`src/rtl/tdc_gpx_pkg.sv`:
```
// ---------------------------------------------------------------------------
// tdc_gpx_pkg
// Shared definitions for the TDC-GPX power-up configuration sequencer:
//   - tdc_state_e   : sequencer state encoding
//   - ADDR_REGn     : TDC register addresses written during configuration
//   - DEF_REGn      : default configuration words (used as parameter defaults)
//   - LAST_INDEX    : table index of the final configuration write
// ---------------------------------------------------------------------------
package tdc_gpx_pkg;

  // One write cycle walks SETUP -> SEL -> STROBE -> HOLD; WAIT precedes the
  // table and DONE follows it.
  typedef enum logic [2:0] {
    ST_WAIT   = 3'd0,
    ST_SETUP  = 3'd1,
    ST_SEL    = 3'd2,
    ST_STROBE = 3'd3,
    ST_HOLD   = 3'd4,
    ST_DONE   = 3'd5
  } tdc_state_e;

  // TDC register addresses touched by the configuration table.
  localparam logic [3:0] ADDR_REG0  = 4'd0;
  localparam logic [3:0] ADDR_REG1  = 4'd1;
  localparam logic [3:0] ADDR_REG2  = 4'd2;
  localparam logic [3:0] ADDR_REG3  = 4'd3;
  localparam logic [3:0] ADDR_REG4  = 4'd4;
  localparam logic [3:0] ADDR_REG5  = 4'd5;
  localparam logic [3:0] ADDR_REG6  = 4'd6;
  localparam logic [3:0] ADDR_REG7  = 4'd7;
  localparam logic [3:0] ADDR_REG11 = 4'd11;
  localparam logic [3:0] ADDR_REG12 = 4'd12;
  localparam logic [3:0] ADDR_REG14 = 4'd14;

  // Default configuration words.
  localparam logic [27:0] DEF_REG0  = 28'h007FC81;
  localparam logic [27:0] DEF_REG1  = 28'h0000000;
  localparam logic [27:0] DEF_REG2  = 28'h0000002;
  localparam logic [27:0] DEF_REG3  = 28'h0000000;
  localparam logic [27:0] DEF_REG4  = 28'h6000000;
  localparam logic [27:0] DEF_REG5  = 28'h0E004DA;
  localparam logic [27:0] DEF_REG6  = 28'h0000000;
  localparam logic [27:0] DEF_REG7  = 28'h0001FB4;
  localparam logic [27:0] DEF_REG11 = 28'h7FF0000;
  localparam logic [27:0] DEF_REG12 = 28'h2000000;
  localparam logic [27:0] DEF_REG14 = 28'h0000000;

  // Eleven table entries, indices 0..10.
  localparam logic [3:0] LAST_INDEX = 4'd10;

endpackage

```
`src/rtl/tdc_initial.sv`:
```
// ---------------------------------------------------------------------------
// tdc_initial
// Power-up configuration sequencer for a TDC-GPX style time-to-digital
// converter. After reset release it waits WAIT_CYCLES clocks, writes eleven
// configuration words over the parallel bus (4 cycles each), then enables
// the stop channels and raises a sticky done flag.
//
// Ports:
//   clk                 in   system clock, rising edge
//   reset_n             in   asynchronous active-low reset
//   WRN                 out  write strobe, active low
//   CSN                 out  chip select, active low
//   addr[3:0]           out  TDC register address
//   data[27:0]          out  TDC register write data
//   flag                out  configuration complete (sticky until reset)
//   StopDis1..StopDis4  out  stop-channel disables, 1 = disabled
// All outputs are driven directly from registers.
// ---------------------------------------------------------------------------
module tdc_initial
  import tdc_gpx_pkg::*;
#(
  parameter int unsigned WAIT_CYCLES = 8,
  parameter logic [27:0] REG0  = DEF_REG0,
  parameter logic [27:0] REG1  = DEF_REG1,
  parameter logic [27:0] REG2  = DEF_REG2,
  parameter logic [27:0] REG3  = DEF_REG3,
  parameter logic [27:0] REG4  = DEF_REG4,
  parameter logic [27:0] REG5  = DEF_REG5,
  parameter logic [27:0] REG6  = DEF_REG6,
  parameter logic [27:0] REG7  = DEF_REG7,
  parameter logic [27:0] REG11 = DEF_REG11,
  parameter logic [27:0] REG12 = DEF_REG12,
  parameter logic [27:0] REG14 = DEF_REG14
) (
  input  logic        clk,
  input  logic        reset_n,
  output logic        WRN,
  output logic        CSN,
  output logic [3:0]  addr,
  output logic [27:0] data,
  output logic        flag,
  output logic        StopDis1,
  output logic        StopDis2,
  output logic        StopDis3,
  output logic        StopDis4
);

  tdc_state_e  state_q, state_d;
  logic [31:0] waitCnt_q, waitCnt_d;
  logic [3:0]  idx_q, idx_d;

  logic        wrn_q, wrn_d;
  logic        csn_q, csn_d;
  logic [3:0]  addr_q, addr_d;
  logic [27:0] data_q, data_d;
  logic        flag_q, flag_d;
  logic [3:0]  stopDis_q, stopDis_d;

  // Configuration table: index -> {address, data}.
  function automatic logic [31:0] romEntry(input logic [3:0] index);
    logic [31:0] entry;
    case (index)
      4'd0:    entry = {ADDR_REG0,  REG0};
      4'd1:    entry = {ADDR_REG1,  REG1};
      4'd2:    entry = {ADDR_REG2,  REG2};
      4'd3:    entry = {ADDR_REG3,  REG3};
      4'd4:    entry = {ADDR_REG4,  REG4};
      4'd5:    entry = {ADDR_REG5,  REG5};
      4'd6:    entry = {ADDR_REG6,  REG6};
      4'd7:    entry = {ADDR_REG7,  REG7};
      4'd8:    entry = {ADDR_REG11, REG11};
      4'd9:    entry = {ADDR_REG12, REG12};
      default: entry = {ADDR_REG14, REG14};
    endcase
    return entry;
  endfunction

  // Sequencer next-state logic. WAIT holds until the counter has seen
  // WAIT_CYCLES edges, so the first SETUP cycle is cycle WAIT_CYCLES
  // counted from the first edge after reset release.
  always_comb begin
    state_d   = state_q;
    waitCnt_d = waitCnt_q;
    idx_d     = idx_q;
    case (state_q)
      ST_WAIT: begin
        if (waitCnt_q >= WAIT_CYCLES) begin
          state_d = ST_SETUP;
          idx_d   = 4'd0;
        end else begin
          waitCnt_d = waitCnt_q + 32'd1;
        end
      end
      ST_SETUP:  state_d = ST_SEL;
      ST_SEL:    state_d = ST_STROBE;
      ST_STROBE: state_d = ST_HOLD;
      ST_HOLD: begin
        if (idx_q == LAST_INDEX) begin
          state_d = ST_DONE;
        end else begin
          idx_d   = idx_q + 4'd1;
          state_d = ST_SETUP;
        end
      end
      ST_DONE:   state_d = ST_DONE;
      default:   state_d = ST_WAIT;
    endcase
  end

  // Output next values are decoded from the next state so every output can
  // be a flop yet still line up with the state it belongs to. addr/data are
  // only reloaded on entry to SETUP, which keeps them frozen while CSN is low
  // and leaves the last written pair on the bus in DONE.
  always_comb begin
    csn_d     = !((state_d == ST_SEL) || (state_d == ST_STROBE) ||
                  (state_d == ST_HOLD));
    wrn_d     = (state_d != ST_STROBE);
    addr_d    = addr_q;
    data_d    = data_q;
    if ((state_d == ST_SETUP) && (state_q != ST_SETUP)) begin
      {addr_d, data_d} = romEntry(idx_d);
    end
    flag_d    = (state_d == ST_DONE);
    stopDis_d = (state_d == ST_DONE) ? 4'b0000 : 4'b1111;
  end

  // State, counters and output registers; reset drops the bus to idle at
  // once and abandons any write in flight.
  always_ff @(posedge clk or negedge reset_n) begin
    if (!reset_n) begin
      state_q   <= ST_WAIT;
      waitCnt_q <= 32'd0;
      idx_q     <= 4'd0;
      wrn_q     <= 1'b1;
      csn_q     <= 1'b1;
      addr_q    <= 4'd0;
      data_q    <= 28'd0;
      flag_q    <= 1'b0;
      stopDis_q <= 4'b1111;
    end else begin
      state_q   <= state_d;
      waitCnt_q <= waitCnt_d;
      idx_q     <= idx_d;
      wrn_q     <= wrn_d;
      csn_q     <= csn_d;
      addr_q    <= addr_d;
      data_q    <= data_d;
      flag_q    <= flag_d;
      stopDis_q <= stopDis_d;
    end
  end

  assign WRN      = wrn_q;
  assign CSN      = csn_q;
  assign addr     = addr_q;
  assign data     = data_q;
  assign flag     = flag_q;
  assign StopDis1 = stopDis_q[0];
  assign StopDis2 = stopDis_q[1];
  assign StopDis3 = stopDis_q[2];
  assign StopDis4 = stopDis_q[3];

endmodule

```
`config.mk`:
```
export PLATFORM = ihp-sg13g2
export DESIGN_NAME = tdc_initial
export DESIGN_NICKNAME = d
export VERILOG_FILES = /design/src/rtl/tdc_gpx_pkg.sv /design/src/rtl/tdc_initial.sv
export SDC_FILE = /design/constraint.sdc
export NUM_CORES = 1
export LEC_CHECK = 0
export ABC_CLOCK_PERIOD_IN_PS = 2100
export BUFFER_PORTS_ARGS = -buffer_cell sg13g2_buf_4
export CAP_MARGIN = 40
export CORE_MARGIN = 20
export CORE_UTILIZATION = 60
export CTS_CLUSTER_DIAMETER = 60
export DETAILED_ROUTE_END_ITERATION = 10
export MAX_ROUTING_LAYER = Metal4
export PLACE_DENSITY = 0.92
export SETUP_SLACK_MARGIN = 0.5
export SKIP_CTS_REPAIR_TIMING = 1
export SLEW_MARGIN = 25
export SYNTH_ARGS = -nofsm -noshare
export SYNTH_HDL_FRONTEND = slang
export SYNTH_SLANG_ARGS = --single-unit
```
`constraint.sdc`:
```
create_clock -name clk -period 2.1 [get_ports clk]
set_input_delay 0.105 -clock clk [delete_from_list [all_inputs] [get_ports clk]]
set_output_delay 0.105 -clock clk [all_outputs]
set_load 0.1 [all_outputs]
```
==> impl_results.md <==
* ANT cells at 0
* Final Cycle Share at 72.86%
* CTS tree: done
* Register bit total from synthesis at between 50 and 60
* Tapcell Cnt at 0
* Die X-Extent at roughly 130 um
* Post-synth top area cell: dfrbpq_1
* Wire per inst at about 28 um
* Crit path DAT at 1.73 ns
* Seq/Total Area, Yosys at 61.75%
* TritonRoute pass-1 iters at 4
* Final HPWL DP at 5567 um
* Sinks on Clock Net at just under 60
* Final #Nets at 280
* Fin cells at roughly 280
* RSZ-0062 raised after global routing: false
* Post-Syn Nets at about 250
* Slowest cell on crit path: a221oi_1
* Worst r2r src: idx_q[1]$_DFF_PN0_
* Syn Inst Count at approximately 250
* Remaining global-route overflow at 0
* Avg Cell Area, Syn at ~19 um2
* Synth cell count leaders: dfrbpq_1 (59), buf_1 (47), inv_1 (19)
* Synth cell types at 32
* Critical Path Max Stage Delay at ~0.3 ns
* I/O pins at just over 40
* Pin count of the biggest net entering global routing at 17
* Core Region at approximately 7300 um2
* Synth top area cells: dfrbpq_1 (62%), buf_1 (7.3%), nor4_2 (2.8%), o21ai_1 (2.5%), a21o_1 (2.4%)
* Ratio of cells with drive above 1 in the final layout at 25.98%
* Worst skew pair latency at around 0.33 ns
* I/O Buffers at 39
* Clk_skew at 0.002745 ns
* Violated checks: max-fanout violations
* Area after DPL at between 4000 and 5000 um2
* CTS clk-pin slew, worst paths at around 0.030 ns
* Post-route cell area at between 5000 and 6000 um2
* Number of vias per cell at 6.480
* Initial core utilization at 64.08%
* Critical Path Sink Type: flip-flop
* Critical Path Start Type: flip-flop
* Fmax at about 0.65 GHz
* TritonCTS Buffers at 17
* Synth warn at 1
* Lkg Pwr at 166.7 nW
* Worst path bufs/invs at 0
* PwrDens at 444.1 nW/um2
* Crit path required time at around 2.3 ns
* Worst Setup SP: idx_q[1]$_DFF_PN0_
* Routed Antenna Nets at 0
* Max Transition Viols Final at 0
* Hold path startpoint: waitCnt_q[9]$_DFFE_PN0P_
* Die ar. at ~16000 um2
* Crit path max fanout at 8
* Largest delay share family, worst path: simple AND/OR/NAND/NOR gates
* Count leader, synth: dfrbpq_1
* Gpl congestion at about 0.58
* Final min period at 1.530 ns
* Worst hold path class: flip-flop to flip-flop
* Setup TNS at 0 ns
* Type of the worst setup path: flip-flop to flip-flop
* Maximum VDD drop at about 3.2 mV
* Die Y at between 100 and 150 um
* Clock root buffer: buf_4
* Status: finished, violations left
* Syn-to-layout area delta at 16.20%
* Via count at 1821
* H-Tree Level Count at 4
* Max_slew headroom at between 80% and 90%
* Max-fanout violation count at 1
* Filler instances at roughly 270
* Placed cells at ~250
* Final Hold Viols at 0
* Final WL at ~7900 um
* Initial antenna violation count at 0
* Crit-path most repeated cell: nand4_1
* Number of global-route vias before repair at between 1500 and 2000
* # DRC at 0
* Post-synthesis cell area at roughly 4700 um2
* Starting DRT DRC Count at a little under 80
* Crit path cell chain: and2_1 -> nand4_1 -> xnor2_1 -> a221oi_1 -> nand4_1 -> nand2_1
* Total GRT Usage at approximately a tenth
* Clk buf depth at 2
* Most used DFF post-synth: dfrbpq_1
* Final core utilization at 74.47%
* Row count at 22
* Top cell type's share of synthesized area at about three fifths
* Worst slew pin tran at 0.2943 ns
* Setup-failing EPs final at 0
* Max-cap violations at 0
* First-pass GRT wire length at ~12000 um
## where the power goes
| part | total [W] | switching (W) | internal [W] |
|---|---|---|---|
| Combinational | 0.0000228 | 0.0000183 | 0.00000440 |
| Sequential | 0.00150 | 0 | 0.00150 |
| Clock | 0.000892 | 0.000312 | 0.000580 |
| Total | 0.00242 | 0.000330 | 0.00209 |
## cells in the final DEF (no fill, tap or decap)
master,n
or2_2,2
buf_1,22
nand2_1,12
a221oi_1,3
a21o_1,9
inv_2,1
xnor2_1,5
mux2_1,2
nor2_1,10
nor2_2,2
inv_1,24
a21o_2,1
o21ai_1,13
buf_4,42
nor2b_1,7
nor3_1,4
tielo,1
dfrbpq_1,59
nand4_1,5
nand2b_1,2
or2_1,1
nor3_2,1
dlygate4sd3_1,1
xor2_1,3
a22oi_1,6
buf_8,16
a21oi_1,5
nor4_2,6
or4_1,1
a21oi_2,1
and2_1,6
nand3_1,7
buf_2,1
## through the flow
| step | hold WS, ns | worst slack, ns | total power [W] |
|---|---|---|---|
| 5_1_grt | 0.2131 | 0.4697 | 0.002478 |
| 6_report | 0.2063 | 0.5700 | 0.002416 |
| 3_3_place_gp | 0.2003 | 0.5813 | 0.001536 |
| 3_5_place_dp | 0.2006 | 0.5016 | 0.001537 |
| 2_1_floorplan | 0.2020 | 0.8004 | 0.001520 |
| 4_1_cts | -0.03172 | 0.4505 | 0.002428 |
## layout make-up
cell class	count	area (um2)	area share (%)
Tie cell	1	7.258	0.1334
Inverter	20	110.7	2.035
Sequential cell	59	2890	53.14
Clock inverter	5	27.22	0.5003
Clock buffer	17	391.9	7.205
Timing Repair Buffer	65	780.2	14.34
Multi-Input combinational cell	114	1232	22.65
## flip-flops by register name, summed over array words and instances, names as in the netlist
signal,count
idx_q,4
stopDis_q,1
waitCnt_q,32
flag,1
state_q,3
addr,4
WRN,1
data,12
CSN,1
## worst paths after layout
kind / to / slack, ns / depth (start not counted)
setup / recovery: data[10]$_DFFE_PN0P_ / 0.57 / 6
hold / removal: waitCnt_q[9]$_DFFE_PN0P_ / 0.21 / 0
setup reg to reg: data[10]$_DFFE_PN0P_ / 0.57 / 6
hold reg to reg: waitCnt_q[9]$_DFFE_PN0P_ / 0.21 / 0
max in group asynchronous: data[26]$_DFFE_PN0P_ / 1.21 / 4
min in group asynchronous: idx_q[3]$_DFF_PN0_ / 0.35 / 2
## kinds of logic (layout without fill, tap and decap cells)
group	Yosys count	in the layout	share of synthesized area [%]
muxes	2	2	0.7752
DFF	59	59	61.75
and+or+nand+nor	66	66	14.19
AOI/OAI and AO/OA	38	38	8.872
other	1	1	0.1550
buffers and inverters	72	107	11.78
xor gates and xnor gates	8	8	2.481
## layer usage
layer	GRT usage, %	share of wire (%)	wire length [um]	vias up
Metal5	-	0	0	-
Metal4	0.1448	6.4	507	0
Metal3	10.10	41	3262	89
Metal2	18.40	52	4164	841
Metal1	-	-	-	891
Power figures use the tool's default switching activity.
